### src/rtl/atm.sv
// -----------------------------------------------------------------------------
// atm - four-account automated teller state machine
//
// A card insertion latches the account, then the session walks through PIN
// check, language selection and a service menu (deposit / withdraw / show
// balance). Balances live in an on-chip register array. Deposits saturate at
// 255. A withdrawal that exceeds the balance is refused.
//
// Ports
//   clk               rising-edge clock
//   rst               asynchronous reset, active low
//   card              1 = card present; dropping it aborts any session
//   card_no[2:0]      account number, sampled only in IDLE (4..7 invalid)
//   password[3:0]     entered PIN (account n expects 4'hF - n)
//   option[3:0]       menu selection: 1 deposit, 2 withdraw, 3 balance
//   language[1:0]     0 English, 1 Arabic, 2/3 rejected (stay in LANG)
//   amount[7:0]       transaction amount
//   another_service   1 = back to MENU after a transaction, 0 = end session
//   avalaible_balance registered balance shown to the user, 0 while idle
//   invalid_password  one-cycle pulse after a wrong PIN
//   invalid_card      one-cycle pulse after an out-of-range card number
//   no_balance        one-cycle pulse after a refused withdrawal
// -----------------------------------------------------------------------------
module atm (
    input  logic       clk,
    input  logic       rst,
    input  logic       card,
    input  logic [2:0] card_no,
    input  logic [3:0] password,
    input  logic [3:0] option,
    input  logic [1:0] language,
    input  logic [7:0] amount,
    input  logic       another_service,
    output logic [7:0] avalaible_balance,
    output logic       invalid_password,
    output logic       invalid_card,
    output logic       no_balance
);

    typedef enum logic [2:0] {
        IDLE, PIN, LANG, MENU, DEPOSIT, WITHDRAW, BALANCE, ANOTHER
    } state_t;

    state_t     state, next_state;
    logic [1:0] cur_acct;
    logic [7:0] bal [4];

    logic [7:0] cur_bal;
    logic [8:0] dep_sum;
    logic [7:0] dep_new;
    logic [7:0] wd_new;
    logic [3:0] exp_pin;
    logic       wd_ok;

    // per-cycle actions decided by the FSM, applied by the datapath
    logic latch_acct, set_inv_card, set_inv_pw, set_no_bal;
    logic do_dep, do_wd, show_bal;

    assign cur_bal = bal[cur_acct];
    assign dep_sum = {1'b0, cur_bal} + {1'b0, amount};
    assign dep_new = dep_sum[8] ? 8'hFF : dep_sum[7:0];
    assign wd_new  = cur_bal - amount;
    assign wd_ok   = (amount <= cur_bal);
    assign exp_pin = 4'hF - {2'b00, cur_acct};

    always_ff @(posedge clk or negedge rst) begin
        if (!rst) state <= IDLE;
        else      state <= next_state;
    end

    always_comb begin
        next_state   = state;
        latch_acct   = 1'b0;
        set_inv_card = 1'b0;
        set_inv_pw   = 1'b0;
        set_no_bal   = 1'b0;
        do_dep       = 1'b0;
        do_wd        = 1'b0;
        show_bal     = 1'b0;
        // card removal outranks every other input outside IDLE
        if (state != IDLE && !card) begin
            next_state = IDLE;
        end else begin
            case (state)
                IDLE: begin
                    if (card) begin
                        if (!card_no[2]) begin
                            latch_acct = 1'b1;
                            next_state = PIN;
                        end else begin
                            set_inv_card = 1'b1;
                        end
                    end
                end
                PIN: begin
                    if (password == exp_pin) begin
                        next_state = LANG;
                    end else begin
                        set_inv_pw = 1'b1;
                        next_state = IDLE;
                    end
                end
                LANG: begin
                    if (!language[1]) next_state = MENU;
                end
                MENU: begin
                    case (option)
                        4'd1:    next_state = DEPOSIT;
                        4'd2:    next_state = WITHDRAW;
                        4'd3:    next_state = BALANCE;
                        default: next_state = MENU;
                    endcase
                end
                DEPOSIT: begin
                    do_dep     = 1'b1;
                    next_state = ANOTHER;
                end
                WITHDRAW: begin
                    if (wd_ok) do_wd      = 1'b1;
                    else       set_no_bal = 1'b1;
                    next_state = ANOTHER;
                end
                BALANCE: begin
                    show_bal   = 1'b1;
                    next_state = ANOTHER;
                end
                ANOTHER: begin
                    next_state = another_service ? MENU : IDLE;
                end
                default: next_state = IDLE;
            endcase
        end
    end

    always_ff @(posedge clk or negedge rst) begin
        if (!rst) begin
            cur_acct          <= 2'd0;
            bal[0]            <= 8'd50;
            bal[1]            <= 8'd100;
            bal[2]            <= 8'd80;
            bal[3]            <= 8'd20;
            avalaible_balance <= 8'd0;
            invalid_password  <= 1'b0;
            invalid_card      <= 1'b0;
            no_balance        <= 1'b0;
        end else begin
            invalid_card     <= set_inv_card;
            invalid_password <= set_inv_pw;
            no_balance       <= set_no_bal;
            if (latch_acct) cur_acct <= card_no[1:0];
            // the display is blanked whenever the session returns to IDLE
            if (next_state == IDLE) begin
                avalaible_balance <= 8'd0;
            end else if (do_dep) begin
                bal[cur_acct]     <= dep_new;
                avalaible_balance <= dep_new;
            end else if (do_wd) begin
                bal[cur_acct]     <= wd_new;
                avalaible_balance <= wd_new;
            end else if (set_no_bal || show_bal) begin
                avalaible_balance <= cur_bal;
            end
        end
    end

endmodule

### config.mk
export PLATFORM = ihp-sg13g2
export DESIGN_NAME = atm
export DESIGN_NICKNAME = d
export VERILOG_FILES = /design/src/rtl/atm.sv
export SDC_FILE = /design/constraint.sdc
export NUM_CORES = 1
export LEC_CHECK = 0
export BUFFER_PORTS_ARGS = -buffer_cell sg13g2_buf_2
export CORE_ASPECT_RATIO = 0.75
export CORE_MARGIN = 20
export CORE_UTILIZATION = 38
export DETAILED_ROUTE_END_ITERATION = 12
export GPL_ROUTABILITY_DRIVEN = 0
export HOLD_SLACK_MARGIN = 0.05
export PLACE_DENSITY_LB_ADDON = 0.1
export SETUP_SLACK_MARGIN = 0.15
export SYNTH_ARGS = -nofsm -noshare
export SYNTH_HDL_FRONTEND = slang
export SYNTH_SLANG_ARGS = --single-unit
### constraint.sdc
create_clock -name clk -period 5.3 [get_ports clk]
set_input_delay 1.59 -clock clk [delete_from_list [all_inputs] [get_ports clk]]
set_output_delay 1.59 -clock clk [all_outputs]
set_load 0.02 [all_outputs]
==> results of run 1 <==
[layout make-up]
type | count | area [µm²]
Clock buffer | 9 | 212
Fill cell | 977 | 9060
Inverter | 35 | 191
Multi-Input combinational cell | 275 | 3380
Sequential cell | 48 | 2350
Timing Repair Buffer | 61 | 504
[critical path: stages]
cell,delay (ns)
buf_2,0.07
buf_1,0.14
inv_1,0.09
a221oi_1,0.09
a221oi_1,0.15
buf_1,0.20
a22oi_1,0.13
or2_1,0.17
a221oi_1,0.15
buf_1,0.19
nand3b_1,0.44
mux2_1,0.23
[final timing paths]
kind | startpoint | end | slack, ns | cells after the start
setup / recovery | amount[2] | bal[15] | 1.71 | 12
hold / removal | bal[6] | bal[6] | 0.28 | 2
setup reg to reg | cur_acct[1] | bal[15] | 2.39 | 12
hold reg to reg | bal[6] | bal[6] | 0.28 | 2
max in group asynchronous | rst | bal[5] | 2.92 | 4
min in group asynchronous | rst | bal[1] | 1.64 | 1
[where the power goes]
part | internal (W) | total (W) | switching [W]
Sequential | 0.000502 | 0.000508 | 0.00000648
Combinational | 0.000103 | 0.000244 | 0.000141
Clock | 0.000125 | 0.000212 | 0.0000869
Total | 0.000730 | 0.000965 | 0.000235
[through the flow]
stage / instance area [µm²] / util [%]
floorplan: 6290 / -
global placement: 6420 / 40.9
detailed placement: 6420 / 40.9
CTS: 6640 / 42.3
global route: 6640 / 42.3
finish: 6640 / 42.3
[cell families after synthesis]
group	count (synthesis)	synth area share (%)
muxes	46	17.1
DFF	48	37.4
and+or+nand+nor	126	17.5
AOI/OAI and AO/OA	86	15.1
xor gates and xnor gates	17	3.92
buffers and inverters	69	8.97
[state kept, by name, summed over array words and instances (netlist names)]
register / count
bal: 32
avalaible_balance: 8
state: 3
cur_acct: 2
invalid_card: 1
invalid_password: 1
no_balance: 1
[synthesized netlist by cell type]
| cell type | n | area (µm²) |
|---|---|---|
| a22oi_1 | 9 | 97.6 |
| a21o_1 | 13 | 165 |
| nand3_1 | 11 | 99.8 |
| buf_2 | 6 | 54.4 |
| a21oi_1 | 32 | 290 |
| and3_1 | 5 | 63.5 |
| or4_1 | 1 | 14.5 |
| nor4_1 | 6 | 65.3 |
| nor2b_1 | 6 | 54.4 |
| dfrbpq_1 | 48 | 2350 |
| nand2_1 | 29 | 210 |
| a221oi_1 | 18 | 261 |
| mux4_1 | 12 | 457 |
| nand2b_1 | 3 | 27.2 |
| or2_1 | 6 | 54.4 |
| buf_4 | 7 | 102 |
| nor3_1 | 12 | 109 |
| inv_1 | 35 | 191 |
| o21ai_1 | 12 | 109 |
| nor2_1 | 31 | 225 |
| and2_1 | 6 | 54.4 |
| xnor2_1 | 12 | 174 |
| xor2_1 | 5 | 72.6 |
| a21oi_2 | 2 | 29.0 |
| nand4_1 | 3 | 32.7 |
| buf_1 | 17 | 123 |
| buf_8 | 4 | 94.3 |
| nand3b_1 | 3 | 38.1 |
| mux2_1 | 34 | 617 |
| and4_1 | 2 | 29.0 |
| or3_1 | 2 | 25.4 |
[cells in the final DEF (no fill, tap or decap)]
cell / count
dfrbpq_1: 48
or4_1: 1
mux4_1: 12
nor2_1: 31
a21oi_1: 32
buf_8: 9
nor2b_1: 6
xor2_1: 5
a21oi_2: 2
buf_1: 27
nand3b_1: 3
a22oi_1: 9
xnor2_1: 12
and3_1: 5
mux2_1: 34
buf_2: 34
o21ai_1: 12
nand4_1: 3
nor4_1: 6
a21o_1: 13
and2_1: 6
nand2_1: 29
a221oi_1: 18
nand2b_1: 3
nor3_1: 12
inv_1: 35
or3_1: 2
or2_1: 6
nand3_1: 11
and4_1: 2
[per-layer routing]
layer	wire length, µm	vias to the layer above
Metal5	0	-
Metal4	175	0
Metal3	6560	46
Metal1	-	1510
Metal2	6240	1346
==> summary.txt, run 1 <==
Clock network
  • Clock slew at reported path FFs: about 0.03 ns
  • CTS tree: done
  • CTS Buf Count: 9
  • Sink Count: 48
  • H-Tree Depth: 3
  • Cts hold-fix bufs: 0
  • Worst skew pair latency: 0.17 ns
  • Post-CTS Setup Bufs: 0
  • CTS Buffer Depth: 2
  • Root Buffer: buf_8
  • Post-CTS Resized: 0

GRT
  • First-pass GRT wire length: 20500 µm
  • GRT busiest layer: Metal2
  • GR Util Metal3: 11.3%
  • Largest net degree at the start of global routing: 9
  • Global routing Metal2 resource utilization: between 10% and 20%
  • Metal4 Track Usage GR: 0%
  • Grt ovf: 0
  • Antenna violations before repair: 0
  • GRT Total Usage: 6.16%
  • Vias in the first global route: 3090

Placement
  • Place WS: 1.50 ns
  • Cells after DPL: 419
  • Post-DP HPWL: about 10000 µm
  • IO buf count: 34

Power
  • Tot Pwr: between 0.0009 and 0.001 W
  • Peak VDD IR: 2.42 mV
  • Leak: 593 nW
  • Power per Cell Area: 145 mW/mm²

Detailed routing
  • Vias per cell: 6.78
  • DRT Pass-1 Iters: 4
  • Via count: 2902
  • Antenna Nets Post-Route: 0
  • WL per Instance: 30.3 µm
  • Post-detailed-route DRC marker count: 0
  • DRT Wirelength: 13000 µm
  • Starting DRT DRC Count: 112

Hold path
  • Tightest Hold Check Type: flip-flop to flip-flop

Flow run
  • # Max-Cap Violations: 0

Floorplanning
  • Die width: between 150 and 200 µm
  • TAP cells: 0
  • Core Region: 0.0157 mm²
  • Die Ht: 151 µm
  • IO Pins: 36
  • Num rows: 28
  • Die area: about 0.029 mm²
  • Initial Utilization: 40.1%

Synth
  • Synth Instances: roughly 400
  • Avg Inst Size Synth: 16.1 µm²
  • Mapped Nets: 417
  • Cell Area, Synth: 0.00629 mm²
  • Seq/Total Area, Yosys: 37.4%
  • Synth cell types: 31
  • Synthesized flop and latch total: 48
  • Yosys warnings: 1

STA
  • Slew Limit Fails: 0
  • Max-fanout violation count: 0
  • Setup WS post-layout: 1.71 ns
  • Setup Total Neg Slack: 0 ns
  • Slew @ Worst Pin: 0.485 ns
  • Max frequency: roughly 0.28 GHz
  • Tmin final: approximately 3.6 ns
  • RSZ-0062 raised after global routing: false
  • Worst slew margin: 80.6%
  • Final hold vios: 0
  • # setup viols final: 0
  • Tcrit/Tclk final: 67.8%
  • Worst Clk Skew: 0.00308 ns
  • Hold Slack: 0.282 ns

Worst setup path
  • Crit path max fanout: 8
  • Critical Path Sink Type: flip-flop
  • Req. time, crit path: about 5.4 ns
  • Critical path startpoint category: primary input
  • Crit path kind: primary input to flip-flop
  • Crit path DAT: 3.64 ns

Cells and area
  • Layout Nets: 455
  • Area grow syn2layout: 5.45%
  • Finished Layout Cells: 428
  • Fraction of layout cells with a size suffix above 1: 10.5%
  • # diodes: 0

Status
  • Outcome: completed
Power figures use the tool's default switching activity.
==> inputs of run 2 (changes only) <==
==> constraint.sdc (replaced) <==
create_clock -name clk -period 2.99 [get_ports clk]
set_input_delay 0.897 -clock clk [delete_from_list [all_inputs] [get_ports clk]]
set_output_delay 0.897 -clock clk [all_outputs]
set_load 0.02 [all_outputs]
==> run 2 against run 1 <==
Against the previous run:
- via count is 0.14% lower
- worst setup slack got worse by 1.4 ns
- first-iteration DRC count is 8.0% higher
- critical path type unchanged
- largest power group unchanged
- highest routed layer unchanged
==> summary.txt, run 2 (same netlist as run 1, synthesis figures left out) <==
Placement
  • Post-DP Area: 0.00647 mm² (was 0.00642 mm²)
  • Post-DP HPWL: 10300 µm (was 10400 µm)
  • Cells after DPL: 425 (was 419)
  • IO buf count: 34 (unchanged)

Clock network
  • Worst skew pair latency: 0.17 ns (about the same)
  • Root Buffer: buf_8 (unchanged)
  • CTS Buffer Depth: 2 (unchanged)
  • Cts hold-fix bufs: 0 (unchanged)
  • H-Tree Depth: 3 (unchanged)
  • CTS tree: done (unchanged)
  • CTS Buf Count: 9 (unchanged)
  • Clock slew at reported path FFs: 0.03 ns (about the same)
  • Sink Count: 48 (unchanged)

Worst setup path
  • Slowest stage cell, crit path: nor4_1 (was nand3b_1)
  • CP top delay family: simple AND/OR/NAND/NOR gates (was buffers and inverters)
  • Crit-path cells: buf_2 -> inv_1 -> or2_1 -> a221oi_1 -> a221oi_1 -> buf_1 -> a21oi_1 -> nor4_1 -> a21oi_1 -> nor3_1 -> buf_1 -> mux2_1 (was buf_2 -> buf_1 -> inv_1 -> a221oi_1 -> a221oi_1 -> buf_1 -> a22oi_1 -> or2_1 -> a221oi_1 -> buf_1 -> nand3b_1 -> mux2_1)
  • Crit path max fanout: 8 (unchanged)
  • Critical path startpoint category: primary input (unchanged)
  • Crit path kind: primary input to flip-flop (unchanged)
  • Crit path DAT: 2.72 ns (was 3.64 ns)
  • Slowest stage delay, CP: 0.30 ns (was 0.44 ns)
  • Critical Path Sink Type: flip-flop (unchanged)
  • Req. time, crit path: 3.05 ns (was 5.35 ns)
  • CP bufs+invs: 4 (was 5)

STA
  • Slew Limit Fails: 0 (unchanged)
  • Slew @ Worst Pin: 0.461 ns (was 0.485 ns)
  • Worst slew margin: 81.6% (was 80.6%)
  • Final hold vios: 0 (unchanged)
  • Max frequency: 0.375 GHz
  • RSZ-0062 raised after global routing: false (unchanged)
  • Tmin final: 2.67 ns
  • Tcrit/Tclk final: 89.2%
  • # setup viols final: 0 (unchanged)
  • Max-fanout violation count: 0 (unchanged)
  • Worst Clk Skew: 0.00300 ns (was 0.00308 ns)
  • Setup Total Neg Slack: 0 ns (unchanged)

Cells and area
  • Design Area, Final: 0.00669 mm² (was 0.00664 mm²)
  • Max FFs per register: 32 (unchanged)
  • Commonest non-fill, non-tap cell in the layout: dfrbpq_1 (unchanged)
  • Most flops, register: bal (unchanged)
  • Final core utilization: 42.6% (was 42.3%)
  • Layout Nets: 461 (was 455)
  • Finished Layout Cells: 434 (was 428)
  • Area grow syn2layout: 6.26% (was 5.45%)
  • Fraction of layout cells with a size suffix above 1: 11.3% (was 10.5%)
  • # diodes: 0 (unchanged)
  • Top flop regs: bal: 32 flops, avalaible_balance: 8 flops, state: 3 flops (unchanged)
  • Most frequent cells in the layout: 48 x dfrbpq_1, 38 x buf_2, 35 x inv_1 (was 48 x dfrbpq_1, 35 x inv_1, 34 x mux2_1, 34 x buf_2, 32 x a21oi_1)

Floorplanning
  • Die width: 189 µm (unchanged)
  • Num rows: 28 (unchanged)
  • Initial Utilization: 40.1% (unchanged)
  • Core Region: 0.0157 mm² (unchanged)
  • Die Ht: 151 µm (unchanged)
  • TAP cells: 0 (unchanged)
  • Die area: 0.0286 mm² (unchanged)
  • IO Pins: 36 (unchanged)

GRT
  • GRT Total Usage: 6.00% (was 6.16%)
  • First-pass GRT wire length: 19800 µm (was 20500 µm)
  • Grt ovf: 0 (unchanged)
  • Largest net degree at the start of global routing: 9 (unchanged)
  • Vias in the first global route: 3104 (was 3090)
  • Antenna violations before repair: 0 (unchanged)

Status
  • Outcome: completed (unchanged)

Detailed routing
  • Vias per cell: 6.68 (was 6.78)
  • Starting DRT DRC Count: 121 (was 112)
  • Via count: 2898 (was 2902)
  • DRT Wirelength: 12700 µm (was 13000 µm)
  • Antenna Nets Post-Route: 0 (unchanged)
  • DRT Pass-1 Iters: 4 (unchanged)
  • Post-detailed-route DRC marker count: 0 (unchanged)
  • WL per Instance: 29.3 µm (was 30.3 µm)

Power
  • Leak: 588 nW (was 593 nW)
  • Gate power share: 25.2% (was 25.3%)
  • Peak VDD IR: 2.54 mV (was 2.42 mV)
  • Clock Power Share: 21.9% (was 22.0%)
  • Power per Cell Area: 257 mW/mm² (was 145 mW/mm²)
  • Cell Int Power: 0.00130 W (was 0.000730 W)
  • Psw: 0.000421 W (was 0.000235 W)
  • Sw Ratio: 24.5% (was 24.3%)
  • Tot Pwr: 0.00172 W (was 0.000965 W)
  • Sequential power share: 52.8% (was 52.7%)

Flow run
  • # Max-Cap Violations: 0 (unchanged)

Hold path
  • Tightest Hold Check Type: flip-flop to flip-flop (unchanged)
run 2: cell count changes in the layout (fill, tap and decap cells not counted), sizes merged:
cell,before,now
buf,70,76
run 2: worst paths after layout:
check | start | cells past startpoint | slack [ns] | end
worst max-delay path | amount[0] | 12 | 0.32 | bal[14]
worst min-delay path | bal[30] | 2 | 0.29 | bal[30]
worst max register to register | cur_acct[1] | 12 | 0.35 | bal[14]
worst min register to register | bal[30] | 2 | 0.29 | bal[30]
max in group asynchronous | rst | 3 | 1.55 | invalid_card
min in group asynchronous | rst | 1 | 0.96 | bal[16]
run 2: through the flow:
step / hold slack [ns] / worst slack, ns
final: 0.286 / 0.323
after global routing: 0.305 / 0.207
after CTS: 0.284 / 0.286
after detailed placement: 0.275 / 0.145
after global placement: 0.278 / 0.153
after floorplan: 0.261 / 0.500
run 2: worst min-delay path, cell delays in order (launching register included):
cell and delay [ns]:
dfrbpq_1 0.17, a21oi_1 0.05, a21oi_1 0.03
run 2: what timing repair did:
action | 4_1_cts | 5_1_grt
gates resized for setup | 0 | 1
setup buffers | 0 | 0
setup endpoints to repair | 0 | 4
run 2: power groups by stage:
stage                     Combinational [W]  Clock, W  Sequential, W
after floorplan                    0.000350         0       0.000905
after global placement             0.000429         0       0.000917
after detailed placement           0.000430         0       0.000917
after CTS                          0.000433  0.000382       0.000909
after global routing               0.000474  0.000405       0.000910
final                              0.000434  0.000377       0.000909
run 2: area by class of cell:
class	count	area, µm²
Fill cell	979	9010
Inverter	35	191
Timing Repair Buffer	67	555
Clock buffer	9	212
Multi-Input combinational cell	275	3380
Sequential cell	48	2350
run 2: per-layer routing:
layer | wire (µm) | global-route usage (%)
Metal2 | 6030 | 12.6
Metal3 | 6570 | 11.5
Metal4 | 112 | 0
Metal5 | 0 | 0
==> inputs of run 3 (changes only) <==
--- a/config.mk
+++ b/config.mk
@@ -6,7 +6,6 @@
 export NUM_CORES = 1
 export LEC_CHECK = 0
 export BUFFER_PORTS_ARGS = -buffer_cell sg13g2_buf_2
-export CORE_ASPECT_RATIO = 0.75
 export CORE_MARGIN = 20
 export CORE_UTILIZATION = 38
 export DETAILED_ROUTE_END_ITERATION = 12
==> constraint.sdc (replaced) <==
create_clock -name clk -period 2.99 [get_ports clk]
set_input_delay 0.897 -clock clk [delete_from_list [all_inputs] [get_ports clk]]
set_output_delay 0.897 -clock clk [all_outputs]
set_load 0.01 [all_outputs]
==> run 3 against run 2 <==
Against the previous run:
- clock-buffer cell count unchanged
- final cell count is 1.2% higher
- utilization fell by 1.1 points
- die area fell by 0.37%
- wire length shrank 0.84%
- combinational power down 2%
- worst setup slack improved by 0.084 ns
- largest cell class unchanged
==> summary.txt, run 3 (same netlist as run 1, synthesis figures left out) <==
Status
  • Outcome: completed (unchanged)

Worst setup path
  • Crit-path cells: buf_2 -> inv_1 -> or2_1 -> a221oi_1 -> a221oi_1 -> a22oi_1 -> or2_1 -> a221oi_1 -> buf_2 -> and2_1 -> mux2_1 (was buf_2 -> inv_1 -> or2_1 -> a221oi_1 -> a221oi_1 -> buf_1 -> a21oi_1 -> nor4_1 -> a21oi_1 -> nor3_1 -> buf_1 -> mux2_1)
  • Slowest stage delay, CP: 0.29 ns (was 0.30 ns)
  • Crit path max fanout: 8 (unchanged)
  • Crit path top cell by count: a221oi_1
  • CP top delay family: compound AO/OA/AOI/OAI gates (was simple AND/OR/NAND/NOR gates)
  • Worst R2R Start: cur_acct[0] (was cur_acct[1])
  • Crit path kind: primary input to flip-flop (unchanged)
  • Crit path DAT: 2.70 ns (was 2.72 ns)
  • Flop2flop setup slack: 0.48 ns (was 0.35 ns)
  • Req. time, crit path: 3.10 ns (was 3.05 ns)
  • CP bufs+invs: 3 (was 4)
  • Reg-to-Reg End: avalaible_balance[1] (was bal[14])
  • Slowest stage cell, crit path: and2_1 (was nor4_1)
  • Critical path startpoint category: primary input (unchanged)
  • Reg2reg path depth: 12 (unchanged)
  • Critical Path Sink Type: flip-flop (unchanged)

Hold path
  • Hold path start: bal[30] (unchanged)
  • Hold Crit Depth: 2 (unchanged)
  • Tightest Hold Check Type: flip-flop to flip-flop (unchanged)
  • Hold worst-path end: bal[30] (unchanged)

Clock network
  • Post-CTS Setup Bufs: 0 (unchanged)
  • Worst skew pair latency: 0.23 ns (was 0.17 ns)
  • Root Buffer: buf_4 (was buf_8)
  • CTS tree: done (unchanged)
  • CTS Buffer Depth: 2 (unchanged)
  • Sink Count: 48 (unchanged)
  • Post-CTS Resized: 0 (unchanged)
  • Cts hold-fix bufs: 0 (unchanged)
  • H-Tree Depth: 3 (unchanged)
  • Clock slew at reported path FFs: 0.04 ns (was 0.03 ns)
  • CTS Buf Count: 9 (unchanged)

Floorplanning
  • Die area: 0.0285 mm² (was 0.0286 mm²)
  • Num rows: 33 (was 28)
  • TAP cells: 0 (unchanged)
  • Core Region: 0.0160 mm² (was 0.0157 mm²)
  • Initial Utilization: 39.4% (was 40.1%)
  • Die Ht: 169 µm (was 151 µm)
  • Die width: 169 µm (was 189 µm)
  • IO Pins: 36 (unchanged)

GRT
  • First-pass GRT wire length: 20300 µm (was 19800 µm)
  • Vias in the first global route: 3141 (was 3104)
  • Antenna violations before repair: 0 (unchanged)
  • Grt ovf: 0 (unchanged)
  • GRT Total Usage: 6.24% (was 6.00%)
  • Largest net degree at the start of global routing: 9 (unchanged)

Cells and area
  • Filler cells: 1021 (was 979)
  • Fraction of layout cells with a size suffix above 1: 11.2% (was 11.3%)
  • Commonest non-fill, non-tap cell in the layout: dfrbpq_1 (unchanged)
  • Most flops, register: bal (unchanged)
  • Layout Nets: 466 (was 461)
  • Finished Layout Cells: 439 (was 434)
  • # diodes: 0 (unchanged)
  • Top flop regs: bal: 32 flops, avalaible_balance: 8 flops, state: 3 flops (unchanged)
  • Max FFs per register: 32 (unchanged)
  • Final core utilization: 41.5% (was 42.6%)
  • Most frequent cells in the layout: 48 x dfrbpq_1, 38 x buf_2, 35 x inv_1 (unchanged)
  • Area grow syn2layout: 5.54% (was 6.26%)

Power
  • Power per Cell Area: 238 mW/mm² (was 257 mW/mm²)
  • Peak VDD IR: 1.86 mV (was 2.54 mV)
  • Leak: 606 nW (was 588 nW)

STA
  • Worst slew margin: 79.5% (was 81.6%)
  • Setup WS post-layout: 0.407 ns (was 0.323 ns)
  • # setup viols final: 0 (unchanged)
  • RSZ-0062 raised after global routing: false (unchanged)
  • Setup Total Neg Slack: 0 ns (unchanged)
  • Tcrit/Tclk final: 86.4% (was 89.2%)
  • Tmin final: 2.58 ns (was 2.67 ns)
  • Slew Limit Fails: 0 (unchanged)
  • Hold Slack: 0.290 ns (was 0.286 ns)
  • Slew @ Worst Pin: 0.513 ns (was 0.461 ns)
  • Max-fanout violation count: 0 (unchanged)
  • Final hold vios: 0 (unchanged)
  • Worst Clk Skew: 0.00761 ns (was 0.00300 ns)
  • Max frequency: 0.387 GHz (was 0.375 GHz)

Detailed routing
  • Starting DRT DRC Count: 109 (was 121)
  • Via count: 2907 (was 2898)
  • Top sig layer: Metal5 (was Metal4)
  • DRT Wirelength: 12600 µm (was 12700 µm)
  • Metal3 WL post-DR: 5860 µm (was 6570 µm)
  • Vias per cell: 6.62 (was 6.68)
  • Metal4 wire len: 118 µm (was 112 µm)
  • DRT Pass-1 Iters: 4 (unchanged)
  • WL per Instance: 28.7 µm (was 29.3 µm)
  • Post-detailed-route DRC marker count: 0 (unchanged)
  • Metal2 WL: 6610 µm (was 6030 µm)
  • Antenna Nets Post-Route: 0 (unchanged)

Placement
  • Place WS: 0.162 ns (was 0.145 ns)
  • IO buf count: 34 (unchanged)
  • Cells after DPL: 430 (was 425)
  • Post-DP HPWL: 10100 µm (was 10300 µm)

Flow run
  • # Max-Cap Violations: 0 (unchanged)
run 3: cell type report:
type | instances | area, µm² | area share, %
Multi-Input combinational cell | 275 | 3380 | 50.8
Sequential cell | 48 | 2350 | 35.4
Inverter | 35 | 191 | 2.87
Timing Repair Buffer | 72 | 591 | 8.91
Clock buffer | 9 | 131 | 1.97
run 3: report_power, final:
group,switching [W],internal (W)
logic,0.000237,0.000189
registers,0.0000148,0.000885
clock network,0.000140,0.000111
total,0.000392,0.00118
run 3: tightest hold or removal path: cells and delay by family, from the launching register on:
kind / cells / cell delay (ns)
AOI/OAI and AO/OA: 2 / 0.08
DFF: 1 / 0.18
run 3: how the worst max path moves through the flow:
stage                    from  slack (ns)  depth (start not counted)      end
finish              amount[0]        0.41                         11  bal[19]
global route        amount[0]        0.25                         11  bal[19]
CTS                 amount[0]        0.41                         11  bal[19]
detailed placement  amount[0]        0.16                         11  bal[25]
global placement    amount[0]        0.13                         11  bal[31]
floorplan           amount[0]        0.50                         14  bal[23]
run 3: metal layers:
layer | GRT usage [%] | vias to the layer above
Metal5 | 0 | -
Metal4 | 0 | 2
Metal3 | 10.3 | 28
Metal2 | 15.3 | 1347
Metal1 | - | 1530
run 3: stage by stage:
stage / cell area, µm² / total power, W
after floorplan: 6290 / 0.00125
after CTS: 6640 / 0.00159
after global placement: 6510 / 0.00134
final: 6640 / 0.00158
after global routing: 6640 / 0.00165
after detailed placement: 6510 / 0.00134
